**src/rtl/e203_ifu_pkg.sv**
```systemverilog
// Shared IFU pre-decode definitions: opcode constants, RVC funct3 codes,
// out_muldiv bit positions, the packed flag struct and the entry width helper.
// Optional FP decode fields exist only when E203_IFU_PREDEC_FPU_EN is defined.
package e203_ifu_pkg;

    // RV32 major opcodes
    localparam logic [6:0] OpcJal     = 7'b1101111;
    localparam logic [6:0] OpcJalr    = 7'b1100111;
    localparam logic [6:0] OpcBranch  = 7'b1100011;
    localparam logic [6:0] OpcOp      = 7'b0110011;
    localparam logic [6:0] OpcOpImm   = 7'b0010011;
    localparam logic [6:0] OpcLoad    = 7'b0000011;
    localparam logic [6:0] OpcStore   = 7'b0100011;
    // FP opcode set
    localparam logic [6:0] OpcLoadFp  = 7'b0000111;
    localparam logic [6:0] OpcStoreFp = 7'b0100111;
    localparam logic [6:0] OpcOpFp    = 7'b1010011;
    localparam logic [6:0] OpcFmadd   = 7'b1000011;
    localparam logic [6:0] OpcFmsub   = 7'b1000111;
    localparam logic [6:0] OpcFnmsub  = 7'b1001011;
    localparam logic [6:0] OpcFnmadd  = 7'b1001111;

    // RVC funct3 codes (quadrant 1 for jumps/branches, quadrant 2 for JR/JALR)
    localparam logic [2:0] RvcF3Jal   = 3'b001;
    localparam logic [2:0] RvcF3J     = 3'b101;
    localparam logic [2:0] RvcF3Beqz  = 3'b110;
    localparam logic [2:0] RvcF3Bnez  = 3'b111;
    localparam logic [2:0] RvcF3Jr    = 3'b100;

    // out_muldiv bit positions
    localparam int unsigned MdMulhsu = 0;
    localparam int unsigned MdMul    = 1;
    localparam int unsigned MdDiv    = 2;
    localparam int unsigned MdRem    = 3;
    localparam int unsigned MdDivu   = 4;
    localparam int unsigned MdRemu   = 5;

    typedef struct packed {
`ifdef E203_IFU_PREDEC_FPU_EN
        logic       fp_en;
        logic       frs3en;
        logic       frs2en;
        logic       frs1en;
`endif
        logic [5:0] muldiv;
        logic       prdt_taken;
        logic       rs2en;
        logic       rs1en;
        logic       bxx;
        logic       jalr;
        logic       jal;
        logic       bjp;
        logic       rv32;
    } predec_flags_t;

    localparam int unsigned FlagsW = $bits(predec_flags_t);

    // Entry layout, LSB first: flags, rs1idx, rs2idx, jalr_rs1idx, imm, pc, tgt
    function automatic int unsigned entry_w(input int unsigned pc_size, input int unsigned xlen,
                                            input int unsigned rfidx_w);
        return FlagsW + 3 * rfidx_w + xlen + 2 * pc_size;
    endfunction

    function automatic logic [5:0] muldiv_onehot(input logic [2:0] funct3);
        logic [5:0] md;
        md = '0;
        case (funct3)
            3'd0, 3'd1, 3'd3: md[MdMul] = 1'b1;
            3'd2:             md[MdMulhsu] = 1'b1;
            3'd4:             md[MdDiv] = 1'b1;
            3'd5:             md[MdDivu] = 1'b1;
            3'd6:             md[MdRem] = 1'b1;
            default:          md[MdRemu] = 1'b1;
        endcase
        return md;
    endfunction

endpackage

```
**src/rtl/e203_ifu_predec_q_if.sv**
```systemverilog
// Handshake bundle of the pre-decode queue.
// slave: the queue (accepts in_*, drives out_*); master: fetch side + consumer.
// out_frs1en/out_frs2en/out_frs3en/out_fp_en exist only with E203_IFU_PREDEC_FPU_EN.
interface e203_ifu_predec_q_if #(
    parameter int unsigned PC_SIZE = 32,
    parameter int unsigned XLEN    = 32,
    parameter int unsigned RFIDX_W = 5
);
    logic               in_valid;
    logic               in_ready;
    logic [31:0]        in_instr;
    logic [PC_SIZE-1:0] in_pc;
    logic               out_valid;
    logic               out_ready;
    logic [PC_SIZE-1:0] out_pc;
    logic               out_rv32, out_bjp, out_jal, out_jalr, out_bxx;
    logic               out_rs1en, out_rs2en;
    logic [RFIDX_W-1:0] out_rs1idx, out_rs2idx, out_jalr_rs1idx;
    logic [XLEN-1:0]    out_bjp_imm;
    logic [5:0]         out_muldiv;
    logic               out_prdt_taken;
    logic [PC_SIZE-1:0] out_prdt_tgt;
`ifdef E203_IFU_PREDEC_FPU_EN
    logic               out_frs1en, out_frs2en, out_frs3en, out_fp_en;
`endif

    modport master (
        output in_valid, in_instr, in_pc, out_ready,
        input  in_ready, out_valid, out_pc, out_rv32, out_bjp, out_jal, out_jalr, out_bxx,
        input  out_rs1en, out_rs2en, out_rs1idx, out_rs2idx, out_jalr_rs1idx, out_bjp_imm,
        input  out_muldiv, out_prdt_taken, out_prdt_tgt
`ifdef E203_IFU_PREDEC_FPU_EN
        , input out_frs1en, out_frs2en, out_frs3en, out_fp_en
`endif
    );

    modport slave (
        input  in_valid, in_instr, in_pc, out_ready,
        output in_ready, out_valid, out_pc, out_rv32, out_bjp, out_jal, out_jalr, out_bxx,
        output out_rs1en, out_rs2en, out_rs1idx, out_rs2idx, out_jalr_rs1idx, out_bjp_imm,
        output out_muldiv, out_prdt_taken, out_prdt_tgt
`ifdef E203_IFU_PREDEC_FPU_EN
        , output out_frs1en, out_frs2en, out_frs3en, out_fp_en
`endif
    );
endinterface

```
**src/rtl/e203_ifu_predec_core.sv**
```systemverilog
// Combinational mini-decode of one instruction (RV32 or RVC in bits [15:0]).
// Ports: instr in; flags (class, enables, muldiv, static prediction), bjp_imm,
// rs1idx, rs2idx, jalr_rs1idx out. FP decode only with E203_IFU_PREDEC_FPU_EN.
module e203_ifu_predec_core
    import e203_ifu_pkg::*;
#(
    parameter int unsigned XLEN    = 32,
    parameter int unsigned RFIDX_W = 5
) (
    input  logic [31:0]        instr,
    output predec_flags_t      flags,
    output logic [XLEN-1:0]    bjp_imm,
    output logic [RFIDX_W-1:0] rs1idx,
    output logic [RFIDX_W-1:0] rs2idx,
    output logic [RFIDX_W-1:0] jalr_rs1idx
);
    logic [XLEN-1:0] imm_j, imm_i, imm_b, imm_cj, imm_cb;

    assign imm_j  = {{(XLEN-20){instr[31]}}, instr[19:12], instr[20], instr[30:21], 1'b0};
    assign imm_i  = {{(XLEN-11){instr[31]}}, instr[30:20]};
    assign imm_b  = {{(XLEN-12){instr[31]}}, instr[7], instr[30:25], instr[11:8], 1'b0};
    assign imm_cj = {{(XLEN-11){instr[12]}}, instr[8], instr[10:9], instr[6], instr[7],
                     instr[2], instr[11], instr[5:3], 1'b0};
    assign imm_cb = {{(XLEN-8){instr[12]}}, instr[6:5], instr[2], instr[11:10], instr[4:3],
                     1'b0};

    always_comb begin
        flags       = '0;
        bjp_imm     = '0;
        rs1idx      = '0;
        rs2idx      = '0;
        jalr_rs1idx = '0;
        if (instr[1:0] == 2'b11) begin
            flags.rv32 = 1'b1;
            case (instr[6:0])
                OpcJal: begin
                    flags.jal = 1'b1;
                    bjp_imm   = imm_j;
                end
                OpcJalr: begin
                    flags.jalr  = 1'b1;
                    bjp_imm     = imm_i;
                    jalr_rs1idx = RFIDX_W'(instr[19:15]);
                end
                OpcBranch: begin
                    flags.bxx   = 1'b1;
                    flags.rs1en = 1'b1;
                    flags.rs2en = 1'b1;
                    bjp_imm     = imm_b;
                end
                OpcOp: begin
                    flags.rs1en = 1'b1;
                    flags.rs2en = 1'b1;
                    if (instr[31:25] == 7'b0000001) flags.muldiv = muldiv_onehot(instr[14:12]);
                end
                OpcOpImm, OpcLoad: flags.rs1en = 1'b1;
                OpcStore: begin
                    flags.rs1en = 1'b1;
                    flags.rs2en = 1'b1;
                end
`ifdef E203_IFU_PREDEC_FPU_EN
                OpcLoadFp: begin
                    flags.fp_en = 1'b1;
                    flags.rs1en = 1'b1;
                end
                OpcStoreFp: begin
                    flags.fp_en  = 1'b1;
                    flags.rs1en  = 1'b1;
                    flags.frs2en = 1'b1;
                end
                OpcOpFp: begin
                    flags.fp_en = 1'b1;
                    // FCVT.*.W[U] and FMV.W.X take their source from the integer file
                    if (instr[31:27] == 5'b11010 || instr[31:27] == 5'b11110) begin
                        flags.rs1en = 1'b1;
                    end else begin
                        flags.frs1en = 1'b1;
                    end
                    flags.frs2en = (instr[31:27] inside {5'b00000, 5'b00001, 5'b00010,
                                                         5'b00011, 5'b00100, 5'b00101,
                                                         5'b10100});
                end
                OpcFmadd, OpcFmsub, OpcFnmsub, OpcFnmadd: begin
                    flags.fp_en  = 1'b1;
                    flags.frs1en = 1'b1;
                    flags.frs2en = 1'b1;
                    flags.frs3en = 1'b1;
                end
`endif
                default: ;
            endcase
            if (flags.rs1en) rs1idx = RFIDX_W'(instr[19:15]);
            if (flags.rs2en) rs2idx = RFIDX_W'(instr[24:20]);
        end else if (instr[1:0] == 2'b01) begin
            if (instr[15:13] == RvcF3J || instr[15:13] == RvcF3Jal) begin
                flags.jal = 1'b1;
                bjp_imm   = imm_cj;
            end else if (instr[15:13] == RvcF3Beqz || instr[15:13] == RvcF3Bnez) begin
                flags.bxx   = 1'b1;
                flags.rs1en = 1'b1;
                rs1idx      = RFIDX_W'({2'b01, instr[9:7]});  // x8..x15
                bjp_imm     = imm_cb;
            end
        end else if (instr[1:0] == 2'b10) begin
            // C.JR / C.JALR: rs2 field zero, rs1 nonzero (rs1 = 0 is reserved / C.EBREAK)
            if (instr[15:13] == RvcF3Jr && instr[6:2] == 5'd0 && instr[11:7] != 5'd0) begin
                flags.jalr  = 1'b1;
                jalr_rs1idx = RFIDX_W'(instr[11:7]);
            end
        end
        flags.bjp        = flags.jal | flags.jalr | flags.bxx;
        // backward conditional branches predicted taken
        flags.prdt_taken = flags.jal | flags.jalr | (flags.bxx & bjp_imm[XLEN-1]);
    end
endmodule

```
**src/rtl/e203_ifu_predec_q.sv**
```systemverilog
// Pre-decode FIFO between IFU fetch and IFU branch/issue logic.
// Ports: clk, rst (sync, active-high), flush, bus (slave modport: in_* handshake
// with instruction/PC, out_* handshake with registered decode of the head entry),
// count (occupancy). E203_IFU_PREDEC_FPU_EN adds FP operand flags per entry.
module e203_ifu_predec_q
    import e203_ifu_pkg::*;
#(
    parameter int unsigned DEPTH   = 2,
    parameter int unsigned PC_SIZE = 32,
    parameter int unsigned XLEN    = 32,
    parameter int unsigned RFIDX_W = 5
) (
    input  logic                   clk,
    input  logic                   rst,
    input  logic                   flush,
    e203_ifu_predec_q_if.slave     bus,
    output logic [$clog2(DEPTH):0] count
);
    localparam int unsigned PtrW   = (DEPTH > 1) ? $clog2(DEPTH) : 1;
    localparam int unsigned CntW   = $clog2(DEPTH) + 1;
    localparam int unsigned OffRs1 = FlagsW;
    localparam int unsigned OffRs2 = OffRs1 + RFIDX_W;
    localparam int unsigned OffJr  = OffRs2 + RFIDX_W;
    localparam int unsigned OffImm = OffJr + RFIDX_W;
    localparam int unsigned OffPc  = OffImm + XLEN;
    localparam int unsigned OffTgt = OffPc + PC_SIZE;
    localparam int unsigned EntryW = entry_w(PC_SIZE, XLEN, RFIDX_W);

    predec_flags_t      dec_flags;
    logic [XLEN-1:0]    dec_imm;
    logic [RFIDX_W-1:0] dec_rs1idx, dec_rs2idx, dec_jr_idx;
    logic [EntryW-1:0]  wr_entry, head;
    predec_flags_t      head_flags;

    logic [EntryW-1:0]  mem_q [DEPTH];
    logic [PtrW-1:0]    wptr_q, rptr_q;
    logic [CntW-1:0]    count_q;
    logic               push, pop;

    e203_ifu_predec_core #(
        .XLEN    (XLEN),
        .RFIDX_W (RFIDX_W)
    ) u_core (
        .instr       (bus.in_instr),
        .flags       (dec_flags),
        .bjp_imm     (dec_imm),
        .rs1idx      (dec_rs1idx),
        .rs2idx      (dec_rs2idx),
        .jalr_rs1idx (dec_jr_idx)
    );

    assign wr_entry = {bus.in_pc + PC_SIZE'(dec_imm), bus.in_pc, dec_imm,
                       dec_jr_idx, dec_rs2idx, dec_rs1idx, dec_flags};

    function automatic logic [PtrW-1:0] ptr_inc(input logic [PtrW-1:0] p);
        return (p == PtrW'(DEPTH - 1)) ? '0 : p + 1'b1;
    endfunction

    assign bus.in_ready  = (count_q != CntW'(DEPTH));
    assign bus.out_valid = (count_q != '0);
    assign push          = bus.in_valid && bus.in_ready && !flush;
    assign pop           = bus.out_valid && bus.out_ready;
    assign count         = count_q;

    always_ff @(posedge clk) begin
        if (rst) begin
            wptr_q  <= '0;
            rptr_q  <= '0;
            count_q <= '0;
            for (int unsigned i = 0; i < DEPTH; i++) mem_q[i] <= '0;
        end else if (flush) begin
            // the flush-cycle pop is already consumed downstream; push is dropped
            wptr_q  <= '0;
            rptr_q  <= '0;
            count_q <= '0;
        end else begin
            if (push) begin
                mem_q[wptr_q] <= wr_entry;
                wptr_q        <= ptr_inc(wptr_q);
            end
            if (pop) rptr_q <= ptr_inc(rptr_q);
            if (push && !pop) begin
                count_q <= count_q + 1'b1;
            end else if (!push && pop) begin
                count_q <= count_q - 1'b1;
            end
        end
    end

    assign head       = mem_q[rptr_q];
    assign head_flags = predec_flags_t'(head[FlagsW-1:0]);

    assign bus.out_rv32        = head_flags.rv32;
    assign bus.out_bjp         = head_flags.bjp;
    assign bus.out_jal         = head_flags.jal;
    assign bus.out_jalr        = head_flags.jalr;
    assign bus.out_bxx         = head_flags.bxx;
    assign bus.out_rs1en       = head_flags.rs1en;
    assign bus.out_rs2en       = head_flags.rs2en;
    assign bus.out_muldiv      = head_flags.muldiv;
    assign bus.out_prdt_taken  = head_flags.prdt_taken;
    assign bus.out_rs1idx      = head[OffRs1 +: RFIDX_W];
    assign bus.out_rs2idx      = head[OffRs2 +: RFIDX_W];
    assign bus.out_jalr_rs1idx = head[OffJr +: RFIDX_W];
    assign bus.out_bjp_imm     = head[OffImm +: XLEN];
    assign bus.out_pc          = head[OffPc +: PC_SIZE];
    assign bus.out_prdt_tgt    = head[OffTgt +: PC_SIZE];
`ifdef E203_IFU_PREDEC_FPU_EN
    assign bus.out_frs1en      = head_flags.frs1en;
    assign bus.out_frs2en      = head_flags.frs2en;
    assign bus.out_frs3en      = head_flags.frs3en;
    assign bus.out_fp_en       = head_flags.fp_en;
`endif
endmodule

```
**src/flat_wrapper.sv**
```systemverilog
// flat-port wrapper written by rule: the top's interface ports become plain ports
module e203_ifu_predec_q_flat import e203_ifu_pkg::*;
#(
    parameter int unsigned DEPTH   = 2,
    parameter int unsigned PC_SIZE = 32,
    parameter int unsigned XLEN    = 32,
    parameter int unsigned RFIDX_W = 5
)
  (clk, rst, flush, count, bus_in_valid, bus_in_instr, bus_in_pc, bus_out_ready, bus_in_ready, bus_out_valid, bus_out_pc, bus_out_rv32, bus_out_bjp, bus_out_jal, bus_out_jalr, bus_out_bxx, bus_out_rs1en, bus_out_rs2en, bus_out_rs1idx, bus_out_rs2idx, bus_out_jalr_rs1idx, bus_out_bjp_imm, bus_out_muldiv, bus_out_prdt_taken, bus_out_prdt_tgt);
  e203_ifu_predec_q_if #(.PC_SIZE(PC_SIZE), .XLEN(XLEN), .RFIDX_W(RFIDX_W)) bus_i ();
  input  logic clk;
  input  logic rst;
  input  logic flush;
  output logic [$clog2(DEPTH):0] count;
  input wire logic [$bits(bus_i.in_valid)-1:0] bus_in_valid;
  input wire logic [$bits(bus_i.in_instr)-1:0] bus_in_instr;
  input wire logic [$bits(bus_i.in_pc)-1:0] bus_in_pc;
  input wire logic [$bits(bus_i.out_ready)-1:0] bus_out_ready;
  output wire logic [$bits(bus_i.in_ready)-1:0] bus_in_ready;
  output wire logic [$bits(bus_i.out_valid)-1:0] bus_out_valid;
  output wire logic [$bits(bus_i.out_pc)-1:0] bus_out_pc;
  output wire logic [$bits(bus_i.out_rv32)-1:0] bus_out_rv32;
  output wire logic [$bits(bus_i.out_bjp)-1:0] bus_out_bjp;
  output wire logic [$bits(bus_i.out_jal)-1:0] bus_out_jal;
  output wire logic [$bits(bus_i.out_jalr)-1:0] bus_out_jalr;
  output wire logic [$bits(bus_i.out_bxx)-1:0] bus_out_bxx;
  output wire logic [$bits(bus_i.out_rs1en)-1:0] bus_out_rs1en;
  output wire logic [$bits(bus_i.out_rs2en)-1:0] bus_out_rs2en;
  output wire logic [$bits(bus_i.out_rs1idx)-1:0] bus_out_rs1idx;
  output wire logic [$bits(bus_i.out_rs2idx)-1:0] bus_out_rs2idx;
  output wire logic [$bits(bus_i.out_jalr_rs1idx)-1:0] bus_out_jalr_rs1idx;
  output wire logic [$bits(bus_i.out_bjp_imm)-1:0] bus_out_bjp_imm;
  output wire logic [$bits(bus_i.out_muldiv)-1:0] bus_out_muldiv;
  output wire logic [$bits(bus_i.out_prdt_taken)-1:0] bus_out_prdt_taken;
  output wire logic [$bits(bus_i.out_prdt_tgt)-1:0] bus_out_prdt_tgt;
  assign bus_i.in_valid = bus_in_valid;
  assign bus_i.in_instr = bus_in_instr;
  assign bus_i.in_pc = bus_in_pc;
  assign bus_i.out_ready = bus_out_ready;
  assign bus_in_ready = bus_i.in_ready;
  assign bus_out_valid = bus_i.out_valid;
  assign bus_out_pc = bus_i.out_pc;
  assign bus_out_rv32 = bus_i.out_rv32;
  assign bus_out_bjp = bus_i.out_bjp;
  assign bus_out_jal = bus_i.out_jal;
  assign bus_out_jalr = bus_i.out_jalr;
  assign bus_out_bxx = bus_i.out_bxx;
  assign bus_out_rs1en = bus_i.out_rs1en;
  assign bus_out_rs2en = bus_i.out_rs2en;
  assign bus_out_rs1idx = bus_i.out_rs1idx;
  assign bus_out_rs2idx = bus_i.out_rs2idx;
  assign bus_out_jalr_rs1idx = bus_i.out_jalr_rs1idx;
  assign bus_out_bjp_imm = bus_i.out_bjp_imm;
  assign bus_out_muldiv = bus_i.out_muldiv;
  assign bus_out_prdt_taken = bus_i.out_prdt_taken;
  assign bus_out_prdt_tgt = bus_i.out_prdt_tgt;
  e203_ifu_predec_q #(.DEPTH(DEPTH), .PC_SIZE(PC_SIZE), .XLEN(XLEN), .RFIDX_W(RFIDX_W)) u_core (.clk(clk), .rst(rst), .flush(flush), .bus(bus_i), .count(count));
endmodule
```
**config.mk**
```make
export PLATFORM = ihp-sg13g2
export DESIGN_NAME = e203_ifu_predec_q_flat
export DESIGN_NICKNAME = d
export VERILOG_FILES = /design/src/rtl/e203_ifu_pkg.sv /design/src/rtl/e203_ifu_predec_q_if.sv /design/src/rtl/e203_ifu_predec_core.sv /design/src/rtl/e203_ifu_predec_q.sv /design/src/flat_wrapper.sv
export SDC_FILE = /design/constraint.sdc
export NUM_CORES = 1
export LEC_CHECK = 0
export BUFFER_PORTS_ARGS = -buffer_cell sg13g2_buf_2
export CAP_MARGIN = 20
export CORE_ASPECT_RATIO = 1.5
export CORE_MARGIN = 20
export CORE_UTILIZATION = 45
export CTS_CLUSTER_SIZE = 7
export DETAILED_ROUTE_END_ITERATION = 7
export PLACE_DENSITY = 0.67
export SYNTH_ARGS = -nofsm -noshare
export SYNTH_HDL_FRONTEND = slang
export SYNTH_SLANG_ARGS = --single-unit
```
**constraint.sdc**
```tcl
create_clock -name clk -period 3.78 [get_ports clk]
set_clock_uncertainty 0.15 [all_clocks]
set_input_delay 0 -clock clk [delete_from_list [all_inputs] [get_ports clk]]
set_output_delay 0 -clock clk [all_outputs]
set_load 0.02 [all_outputs]
```
After elaboration in Yosys (flattened, before gate mapping)
Memory sizes are Yosys's and may differ from the RTL's. A register that Yosys moved wholly into a read port is not among the register bits.
Cells that the tools add are included.

storage, ports and cells
  ROM bits = 0
  bits in writable memories = 250
  latch bits = 0
  register bits = 4
  output and inout bits = 129
  memories = 1
  input port bits = 69
  word-level logic and storage cells = 118

memories
  name          depth  width  read ports  clocked after Yosys merged registers in  write ports  RTL line                 RTL
  u_core.mem_q  2      125    1           1                                        2            e203_ifu_predec_q.sv:35  logic [EntryW-1:0] mem_q [DEPTH];

operators by class
  reduce and logical (&&, ||, !) cells = 23
  order comparisons = 0
  muxes and demuxes = 59
  bitwise logic cells = 4
  $mul = 0
  eq/ne operators = 23
  add/sub/neg operators = 5
  divide/modulo/power cells = 0
  shifts and indexed selects = 0

operator list
  kind                  count
  $mux W32              4
  $mux W125             1
  $reduce_or A125 Y1    1
  $pmux W32 S3          1
  $mux W5               11
  $add A32 B32 Y32      1
  $mux W1               32
  $eq A3 B3 Y1 const B  7
  $eq A7 B7 Y1 const B  3
  $mux W6               3
  $eq A7 B6 Y1 const B  2
  $mux W2               5
  $mux W4               2
  $eq A7 B1 Y1 const B  1
  $eq A7 B2 Y1 const B  1
  $eq A7 B5 Y1 const B  1
  $logic_and A1 B1 Y1   7
  $reduce_or A7 Y1      1
  $eq A3 B1 Y1 const B  2
  $eq A3 B2 Y1 const B  2
  $reduce_or A3 Y1      2
  $logic_not A5 Y1      1
  $reduce_bool A5 Y1    1
  $reduce_or A5 Y1      1
  other kinds (13)      21

Depth between registers and ports, before layout
Gate-level depths: netlist of run 1.

  depth in word-level cells = 10
  mapped depth = 18
  gate-level depth less buffers = 11

By module
Synthesis of run 1 repeated with hierarchy kept, for this count alone.

unflattened totals
  cell total of the unflattened synthesis = 1,545
  area total of the unflattened synthesis = 25,254.2 um2

by module, submodules not included
  module                times used  cells an instance  seq. area each (um2)  area an instance (um2)
  e203_ifu_predec_q     1           1,400              12,492.1              23,933.6
  e203_ifu_predec_core  1           145                0.0                   1,320.6

Least setup slack after synthesis of run 1
No wires, ideal clock.

  path type = input port to flip-flop
  start = input port bus_in_instr[14]
  end = memory u_core.mem_q[0][119] in the netlist's numbering
  arrival = 1,929 ps
  setup slack = 1,582 ps
  path buffers = 6
  library setup time = 119 ps
  data required time = 3,511 ps
  stages = 16
  path through = buf_8 -> mux2_1 -> buf_4 -> nor2b_1 -> buf_8 -> a221oi_1 -> buf_2 -> xnor2_1 -> nand4_1 -> or4_1 -> buf_4 -> a21o_1 -> buf_4 -> a221oi_1 -> mux2_1 -> a21o_1

RTL lines
  what         RTL line                 RTL
  from (decl)  flat_wrapper.sv:16       input wire logic [$bits(bus_i.in_instr)-1:0] bus_in_instr;
  to (decl)    e203_ifu_predec_q.sv:35

==> summary.txt, run 1 <==
Synth area leaders: dfrbpq_1 (47%), mux2_1 (9.3%), o21ai_1 (7.1%), nand2_1 (4.0%), buf_1 (3.8%)
Later-pin clock latency in the skew report: 0.26 ns
Slew @ Worst Pin: 1.10 ns
Initial antenna violation count: 0
Finished Layout Cells: 2008
Setup TNS: 0 ns
Top cell by count, worst path: a221oi_1
Synth warnings: 1
Prevailing post-synth register cell: dfrbpq_1
Commonest cells after routing, fill and taps aside: dfrbpq_1 (233), tiehi (233), buf_2 (205), o21ai_1 (191), nand2_1 (134)
Tcrit/Tclk final: 87.4%
Worst Setup End Kind: flip-flop
P_int: 5.53 mW
Flop and latch count out of synthesis: 233
First-pass GRT wire length: 91800 um
Drt pass-1 iters: 5
Site Rows: 74
Final hold violation count: 0
Fin nets: 2072
CP required: 3.74 ns
Cts bufs inserted: 43
Number of DRC markers in iteration 0: 806
Status: finished, final reports clean
Combinational power share: 7.4%
Die Footprint: 74500 sq um
Clock share of power: 41.2%
Worst-path fanout max: 7
Routed wl Metal4: 2690 um
# fillers: 2805
Syn Area/Cell: 16.4 sq um
Via Count: 12300
Placed Instances: 1882
Die W: 230 um
Slew Viols, Final: 0
Drt drc: 0
Largest net degree at the start of global routing: 9
Cells along the critical path: dlygate4sd3_1 > buf_2 > nand3b_1 > buf_1 > buf_1 > nor2_1 > a221oi_1 > and2_1 > a221oi_1 > nor3_1 > o21ai_1 > a221oi_1 > mux2_1 > xnor2_1 > o21ai_1
Share of cells above drive strength 1: 13.1%
Max stage delay cell, worst path: a221oi_1
Critical path startpoint category: input pin
Setup Crit Path Kind: input pin to flip-flop
CTS tree: built
Routed WL: 61400 um
Fin crit period: 3.30 ns
Net Sw Power: 1.15 mW
Post-CTS Setup Inserts: 0
Post-synth top area share: 47.1%
Reg area: 11400 sq um
Synth unique cells: 35
WL Metal3: 24400 um
F_max: 303 MHz
TAP cells: 0
Routed Antenna Nets: 0
CP top delay family: compound AO/OA/AOI/OAI gates
MaxCap Viol Count: 0
Crit path DAT: 3.26 ns
Avg Vias per Cell: 6.12
Mapped Area: 24300 sq um
Leading area contributor after synthesis: dfrbpq_1
Max clock buf depth: 3
Leakage: 1580 nW
Final Setup Violations: 0
Gr usage total: 10.7%
Worst hold path class: input pin to flip-flop
Area of the multi-input gates: 10900 sq um
H-tree Lvls: 3
Pwr Density: 217 nW/um^2
Final GP Congestion: 0.523
Post-Syn Instances: 1482
Area delta synth->final: 26.9%
Clk pin slew, worst setup/hold paths: 0.02 ns
Post-CTS sizing: 0
Metal2 wire length: 34300 um
Switching part of the total: 17.2%
Die Y-Extent: 324 um
Number of port buffers: 197
Num ports: 198
Drt wl/cell: 30.6 um
Starting Density: 45.9%
Core ar.: 52900 sq um
Max-fanout violation count: 0
CP bufs+invs: 4
Clock sinks: 233
Reg power frac: 51.3%
Seq/Total Area, Yosys: 47.1%
Worst VDD drop: 3690 uV
Min Hold Slack: 0.0926 ns
CP peak stage delay: 0.54 ns
Detailed placement HPWL: 48500 um
Gr ovfl total: 0
Slew HR: 56.3%
Vias in the first global route: 12300
Root buf cell: buf_16
RSZ-0062 raised after global routing: false
# diodes: 0
Power Total: 6.68 mW
[worst register-to-register path, stage delays in order (launching register included)]
cell	delay (ns)
dfrbpq_1	0.22
inv_1	0.06
nand2_1	0.10
nand2_1	0.14
nor4_1	0.85
nand3_1	0.52
o21ai_1	0.16
dlygate4sd3_1	0.40
[metrics by stage]
step	util [%]	worst slack, ns	instance area (sq um)
6_report	58.2	0.476	30800
5_1_grt	58.2	0.290	30800
4_1_cts	58.2	0.565	30800
3_5_place_dp	51.5	0.665	27300
3_3_place_gp	51.5	0.728	27300
2_1_floorplan	-	1.58	25900
[final timing paths]
path / startpoint / end / slack [ns] / cells past startpoint
hold reg to reg: u_core.mem_q[0][27]$_SDFFCE_PN0P_ / u_core.mem_q[0][27]$_SDFFCE_PN0P_ / 0.13 / 2
hold / removal: bus_in_instr[26] / u_core.mem_q[1][10]$_SDFFCE_PN0P_ / 0.09 / 6
setup / recovery: bus_in_instr[4] / u_core.mem_q[1][118]$_SDFFCE_PN0P_ / 0.48 / 15
setup reg to reg: u_core.count[0]$_SDFFE_PP0P_ / u_core.mem_q[0][13]$_SDFFCE_PN0P_ / 1.07 / 7
[power by group through the flow]
stage | combinational, mW | clock, mW | sequential, mW
after detailed placement | 0.449 | 0 | 3.45
after global placement | 0.445 | 0 | 3.45
after floorplan | 0.299 | 0 | 3.45
after global routing | 0.542 | 2.86 | 3.43
final | 0.497 | 2.75 | 3.43
after CTS | 0.492 | 2.77 | 3.43
[cells in the mapped netlist (21+ instances only)]
master	number
a21oi_1	36
a22oi_1	68
and2_1	27
buf_1	128
dfrbpq_1	233
inv_1	88
mux2_1	125
nand2_1	134
nand2b_1	48
nand3_1	42
nand3b_1	69
nand4_1	21
nor2_1	46
nor3_1	22
o21ai_1	191
xnor2_1	37
[final cells by class]
| class | count | area share (%) |
|---|---|---|
| flip-flops and latches | 233 | 37.1 |
| multi-input cells | 999 | 35.5 |
| repair buffers | 405 | 13.0 |
| clock buffers | 50 | 7.37 |
| tie cells | 233 | 5.49 |
| inverters | 88 | 1.56 |
[layer usage]
metal	vias to the layer above	track usage (%)	part of all wire, %
Metal5	-	0	0.020
Metal4	2	0.343	4.4
Metal1	6122	-	-
Metal3	382	15.1	40
Metal2	5773	28.7	56
[registers in the layout, indices dropped and copies added (netlist names), named ones only]
name,count
u_core.wptr_q,1
u_core.mem_q,228
u_core.count,2
u_core.rptr_q,1
[timing repair]
action	4_1_cts	5_1_grt
hold buffers	76	0
endpoints found under the hold margin	144	0
endpoints found under the setup margin	0	0
[kinds of logic after synthesis]
family                    after synthesis  share of synthesized area (%)
AOI/OAI and AO/OA                     338                           14.0
xor gates and xnor gates               43                           2.57
buffers and inverters                 249                           7.89
DFF                                   233                           47.1
muxes                                 125                           9.35
other                                   1                         0.0299
and+or+nand+nor                       493                           19.1
No activity file was read; power rests on OpenSTA's default activity.
==> run 2, diff against run 1 <==
- ABC_AREA: unset -> 1
- PLACE_DENSITY: 0.67 -> 0.68
==> summary.txt, run 2 <==
Syn Area/Cell: 15.4 sq um (-5.7%)
Tcrit/Tclk final: 79.9% (-7.5 points)
F_max: 331 MHz (+9.3%)
Drt drc: 0 (unchanged)
Final Setup Violations: 0 (unchanged)
Prevailing post-synth register cell: dfrbpq_1
Status: finished, final reports clean
Fin nets: 2062 (-0.48%)
Clk pin slew, worst setup/hold paths: 0.02 ns (about the same)
Drt wl/cell: 27.3 um (-11%)
Setup TNS: 0 ns (unchanged)
Clock sinks: 233 (unchanged)
Die Y-Extent: 311 um (-4.0%)
Worst hold path class: input pin to flip-flop
Post-Syn Instances: 1431 (-3.4%)
RSZ-0062 raised after global routing: false
Avg Vias per Cell: 5.59 (-8.5%)
Later-pin clock latency in the skew report: 0.31 ns (+0.05 ns)
Site Rows: 71 (-4.1%)
# diodes: 0 (unchanged)
H-tree Lvls: 3 (unchanged)
TAP cells: 0 (unchanged)
Vias in the first global route: 11200 (-8.4%)
Seq/Total Area, Yosys: 51.7% (+4.6 points)
Largest net degree at the start of global routing: 9 (unchanged)
MaxCap Viol Count: 0 (unchanged)
Power Total: 6.43 mW (-3.7%)
Critical path startpoint category: input pin
Final hold violation count: 0 (unchanged)
Gr ovfl total: 0 (unchanged)
Area delta synth->final: 30.9%
Crit path DAT: 3.07 ns (-0.19 ns)
Slew Viols, Final: 0 (unchanged)
Largest reg by FF count: u_core.mem_q
Max clock buf depth: 3 (unchanged)
Worst VDD drop: 5650 uV (+53%)
Post-synth top area share: 51.7% (+4.6 points)
Commonest cells after routing, fill and taps aside: nand2_1 (315), o21ai_1 (282), dfrbpq_1 (233), tiehi (233), buf_2 (198)
Routed WL: 54600 um (-11%)
Root buf cell: buf_8
CTS tree: built
Number of port buffers: 197 (unchanged)
Num ports: 198 (unchanged)
Mapped Area: 22100 sq um (-8.9%)
Pwr Density: 222 nW/um^2 (+2.5%)
Worst-path fanout max: 5 (-2)
Leakage: 1400 nW (-12%)
Cts bufs inserted: 43 (unchanged)
Flop and latch count out of synthesis: 233 (unchanged)
Count leader, synth: nand2_1
Max-fanout violation count: 0 (unchanged)
Top cell by count, worst path: nand2_2
Synth unique cells: 31 (-11%)
Final GP Congestion: 0.539 (+3.2%)
Routed Antenna Nets: 0 (unchanged)
Max stage delay cell, worst path: dlygate4sd3_1
Share of cells above drive strength 1: 15.6% (+2.5 points)
Die W: 221 um (-3.8%)
Slew @ Worst Pin: 0.545 ns (-0.550 ns)
Top cells by count, synth: nand2_1 (315), o21ai_1 (282), dfrbpq_1 (233)
Via Count: 11200 (-9.0%)
Gr usage total: 10.4% (-0.35 points)
Synth warnings: 1 (unchanged)
Fin crit period: 3.02 ns (-0.282 ns)
Drt pass-1 iters: 6 (+1)
Max reg flops: 228 (unchanged)
Die Footprint: 68800 sq um (-7.6%)
Worst Setup End Kind: flip-flop
CP required: 3.83 ns (+0.09 ns)
Leading area contributor after synthesis: dfrbpq_1
Core ar.: 48400 sq um (-8.4%)
Setup Crit Path Kind: input pin to flip-flop
CP peak stage delay: 0.37 ns (-0.17 ns)
First-pass GRT wire length: 81100 um (-12%)
Number of DRC markers in iteration 0: 675 (-16%)
Slew HR: 78.3% (+22 points)
Synth area leaders: dfrbpq_1 (52%), o21ai_1 (12%), nand2_1 (10%), mux2_1 (6.4%), inv_1 (3.5%)
Starting Density: 45.6% (-0.25 points)
Leading cell type in the layout, fill and taps excluded: nand2_1
Detailed placement HPWL: 43200 um (-11%)
Initial antenna violation count: 0 (unchanged)
run 2: cell types whose count changed in the layout (fill, tap and decap cells not counted), sizes merged, moves of 15 or more:
cell    delta
nand2    +226
o21ai     +91
nand3b    -67
inv       +62
a22oi     -58
mux2      -47
buf       -38
nand2b    -32
and2      -22
nand4     -21
a21o      -20
nor3      -16
a221oi    -15
nor2      +15
run 2: metal layers:
metal | global-route usage, % | vias to the layer above | wire length (um)
Metal1 | - | 5725 | -
Metal2 | 28.2 | 5068 | 29900
Metal3 | 14.3 | 375 | 21400
Metal4 | 0.391 | 8 | 3270
Metal5 | 0 | - | 69
run 2: power breakdown:
part | internal (mW) | switching [mW]
sequential | 3.41 | 0.0147
clock | 1.74 | 0.810
combinational | 0.167 | 0.285
run 2: timing repair:
item,in CTS,in global routing
hold buffers,78,0
hold endpoints to repair,172,0
resized for setup,0,0
setup buffers,0,0
run 2: cell families (layout without fill, tap and decap cells):
logic type	Yosys count	count (layout)	synth area share, %
compound gates	328	328	13.7
xor+xnor	38	38	2.50
buf+inv	234	569	6.87
flops	233	233	51.7
mux	78	78	6.41
other cells	1	233	0.0328
simple gates	519	519	18.8
run 2: final cells by class:
cell class / instances / area, sq um
fill: 2592 / 19500
sequential: 233 / 11400
multi-input combinational: 963 / 9160
timing repair buffer: 369 / 3740
clock buffer: 50 / 2070
tie: 233 / 1690
inverter: 150 / 833
run 2: worst max-delay path: cells and delay by family:
family | cells | cell delay (ns)
compound gates | 1 | 0.18
buf+inv | 4 | 0.56
simple gates | 32 | 2.33
run 2: through the flow:
stage	instances	hold WS, ns	setup WS [ns]	util (%)	area, sq um
after detailed placement	1870	0.0477	0.901	52.8	25600
final	1998	0.0339	0.758	59.7	28900
after floorplan	1663	-0.0469	1.36	-	23800
after CTS	1998	0.00709	0.824	59.7	28900
after global placement	1870	0.0477	1.00	52.8	25600
after global routing	1998	0.0231	0.563	59.7	28900
run 2: worst paths after layout:
check / start / endpoint / slack, ns / cells after the start
worst min register to register: u_core.rptr_q$_SDFFE_PP0P_ / flip-flop / 0.14 / 1
worst max-delay path: bus_in_instr[4] / u_core.mem_q[1][123]$_SDFFCE_PN0P_ / 0.76 / 37
worst max register to register: u_core.count[0]$_SDFFE_PP0P_ / u_core.mem_q[1][115]$_SDFFCE_PN0P_ / 1.06 / 13
worst min-delay path: bus_in_instr[26] / u_core.mem_q[1][35]$_SDFFCE_PN0P_ / 0.03 / 5
==> run 3, diff against run 2 <==
- clock period: 3.78 -> 3 ns (I/O delays scaled with it)
==> summary.txt, run 3 (same netlist as run 2, synthesis figures left out) <==
Status: finished, violations left
Failing checks: setup timing
Setup Crit Path Kind: input pin to flip-flop
Drt pass-1 iters: 4 (-2)
Tcrit/Tclk final: 105%
Worst-path fanout max: 4 (-1)
CP peak stage delay: 0.34 ns (-0.03 ns)
Num ports: 198 (unchanged)
Detailed placement HPWL: 43000 um (-0.38%)
Initial antenna violation count: 0 (unchanged)
Max clock buf depth: 3 (unchanged)
Setup TNS: -0.398 ns (-0.398 ns)
Routed Antenna Nets: 0 (unchanged)
Number of DRC markers in iteration 0: 639 (-5.3%)
Final GP Congestion: 0.543 (+0.74%)
Final Setup Violations: 4 (+4)
Number of port buffers: 197 (unchanged)
Avg Vias per Cell: 5.54 (-0.95%)
Die W: 221 um (unchanged)
Slew @ Worst Pin: 0.456 ns (-0.0890 ns)
Gr ovfl total: 0 (unchanged)
Slew Viols, Final: 0 (unchanged)
Power Total: 8.11 mW (+26%)
Max reg flops: 228 (unchanged)
Commonest cells after routing, fill and taps aside: nand2_1 (314), o21ai_1 (282), dfrbpq_1 (233), tiehi (233), buf_2 (197)
Worst hold path class: input pin to flip-flop
Root buf cell: buf_8
Vias in the first global route: 11400 (+1.2%)
Die Footprint: 68800 sq um (unchanged)
WL Metal3: 21900 um (+2.4%)
Worst Setup End Kind: flip-flop
Slew HR: 81.8% (+3.6 points)
Largest net degree at the start of global routing: 9 (unchanged)
Die Y-Extent: 311 um (unchanged)
TAP cells: 0 (unchanged)
Gr usage total: 10.3% (-0.038 points)
Fin area: 29300 sq um (+1.5%)
Share of cells above drive strength 1: 15.4% (-0.20 points)
Worst R2R Path Depth: 12 (-1)
Hold path depth: 5 (unchanged)
Via Count: 11400 (+1.6%)
H-tree Lvls: 3 (unchanged)
First-pass GRT wire length: 81400 um (+0.39%)
Critical path startpoint category: input pin
Final hold violation count: 0 (unchanged)
MaxCap Viol Count: 0 (unchanged)
Starting Density: 45.6% (unchanged)
Cell Area, Placed: 25600 sq um (+0.32%)
Clock sinks: 233 (unchanged)
Later-pin clock latency in the skew report: 0.31 ns (about the same)
Area delta synth->final: 32.8%
Top cell by count, worst path: buf_1
Dpl ws: 0.118 ns (-0.783 ns)
Max-fanout violation count: 0 (unchanged)
Pwr Density: 276 nW/um^2 (+24%)
F_max: 317 MHz
CTS tree: built
Drt wl/cell: 26.8 um (-2.0%)
Largest reg by FF count: u_core.mem_q
Drt drc: 0 (unchanged)
CP required: 3.02 ns (-0.81 ns)
Leakage: 1380 nW (-1.3%)
Leading cell type in the layout, fill and taps excluded: nand2_1
# fillers: 2550 (-1.6%)
Site Rows: 71 (unchanged)
Metal2 wire length: 29700 um (-0.56%)
# diodes: 0 (unchanged)
Fin crit period: 3.16 ns
Core ar.: 48400 sq um (unchanged)
Final setup margin: -0.157 ns (-0.915 ns)
Worst VDD drop: 10600 uV (+89%)
Cts bufs inserted: 43 (unchanged)
Fin nets: 2114 (+2.5%)
Crit path DAT: 3.17 ns (+0.10 ns)
Clk pin slew, worst setup/hold paths: 0.03 ns (about the same)
Routed wl Metal4: 3200 um (-2.0%)
Routed WL: 54900 um (+0.50%)
Max stage delay cell, worst path: dlygate4sd3_1
-- run 3: cell types whose count changed in the layout (fill, tap and decap cells not counted), sizes merged --
cell         change
buf             +51
dlygate4sd2      +3
dlygate4sd3      -2
-- run 3: final cells by class --
class / instances / area [sq um] / area share, %
clock buffer: 50 / 2070 / 7.06
inverter: 150 / 833 / 2.84
multi-input combinational: 963 / 9170 / 31.2
sequential: 233 / 11400 / 38.9
tie: 233 / 1690 / 5.76
timing repair buffer: 421 / 4160 / 14.2
-- run 3: metal layers --
metal   up-vias  global-route usage [%]  share of wire [%]
Metal5        -                       0               0.13
Metal1     5833                       -                  -
Metal3      348                    14.6                 40
Metal4        8                   0.694                5.8
Metal2     5169                    27.3                 54
-- run 3: where the power goes --
group | total, mW | internal, mW | switching [mW]
registers | 4.32 | 4.30 | 0.0184
logic | 0.575 | 0.215 | 0.360
clock network | 3.22 | 2.19 | 1.02
total | 8.11 | 6.71 | 1.40
-- run 3: per-stage QoR --
| step | std cells | hold slack (ns) | util [%] |
|---|---|---|---|
| 6_report | 2050 | 0.0161 | 60.6 |
| 5_1_grt | 2050 | 0.00556 | 60.6 |
| 4_1_cts | 2010 | 0.00494 | 59.9 |
| 3_5_place_dp | 1881 | 0.0537 | 52.9 |
| 3_3_place_gp | 1881 | 0.0465 | 52.9 |
| 2_1_floorplan | 1663 | -0.0469 | - |
-- run 3: what timing repair did --
| action | 4_1_cts | 5_1_grt |
|---|---|---|
| endpoints found under the setup margin | 0 | 24 |
| hold buffers | 79 | 0 |
| setup buffers | 0 | 42 |
| resized for setup | 0 | 8 |
| hold endpoints to repair | 179 | 0 |
-- run 3: path summary, 6_finish.rpt --
kind / startpoint / to / slack (ns)
worst max register to register: u_core.count[0]$_SDFFE_PP0P_ / u_core.mem_q[1][116]$_SDFFCE_PN0P_ / 0.76
worst min register to register: u_core.mem_q[1][44]$_SDFFCE_PN0P_ / u_core.mem_q[1][44]$_SDFFCE_PN0P_ / 0.14
worst min-delay path: bus_in_instr[0] / u_core.mem_q[1][4]$_SDFFCE_PN0P_ / 0.02
worst max-delay path: bus_in_instr[2] / u_core.mem_q[0][93]$_SDFFCE_PN0P_ / -0.16
-- run 3: critical path, delay by kind of cell --
kind                      cells  cell delay (ns)
and+or+nand+nor               5             0.49
xor gates and xnor gates      1             0.15
AOI/OAI and AO/OA             1             0.06
buffers and inverters        29             2.48
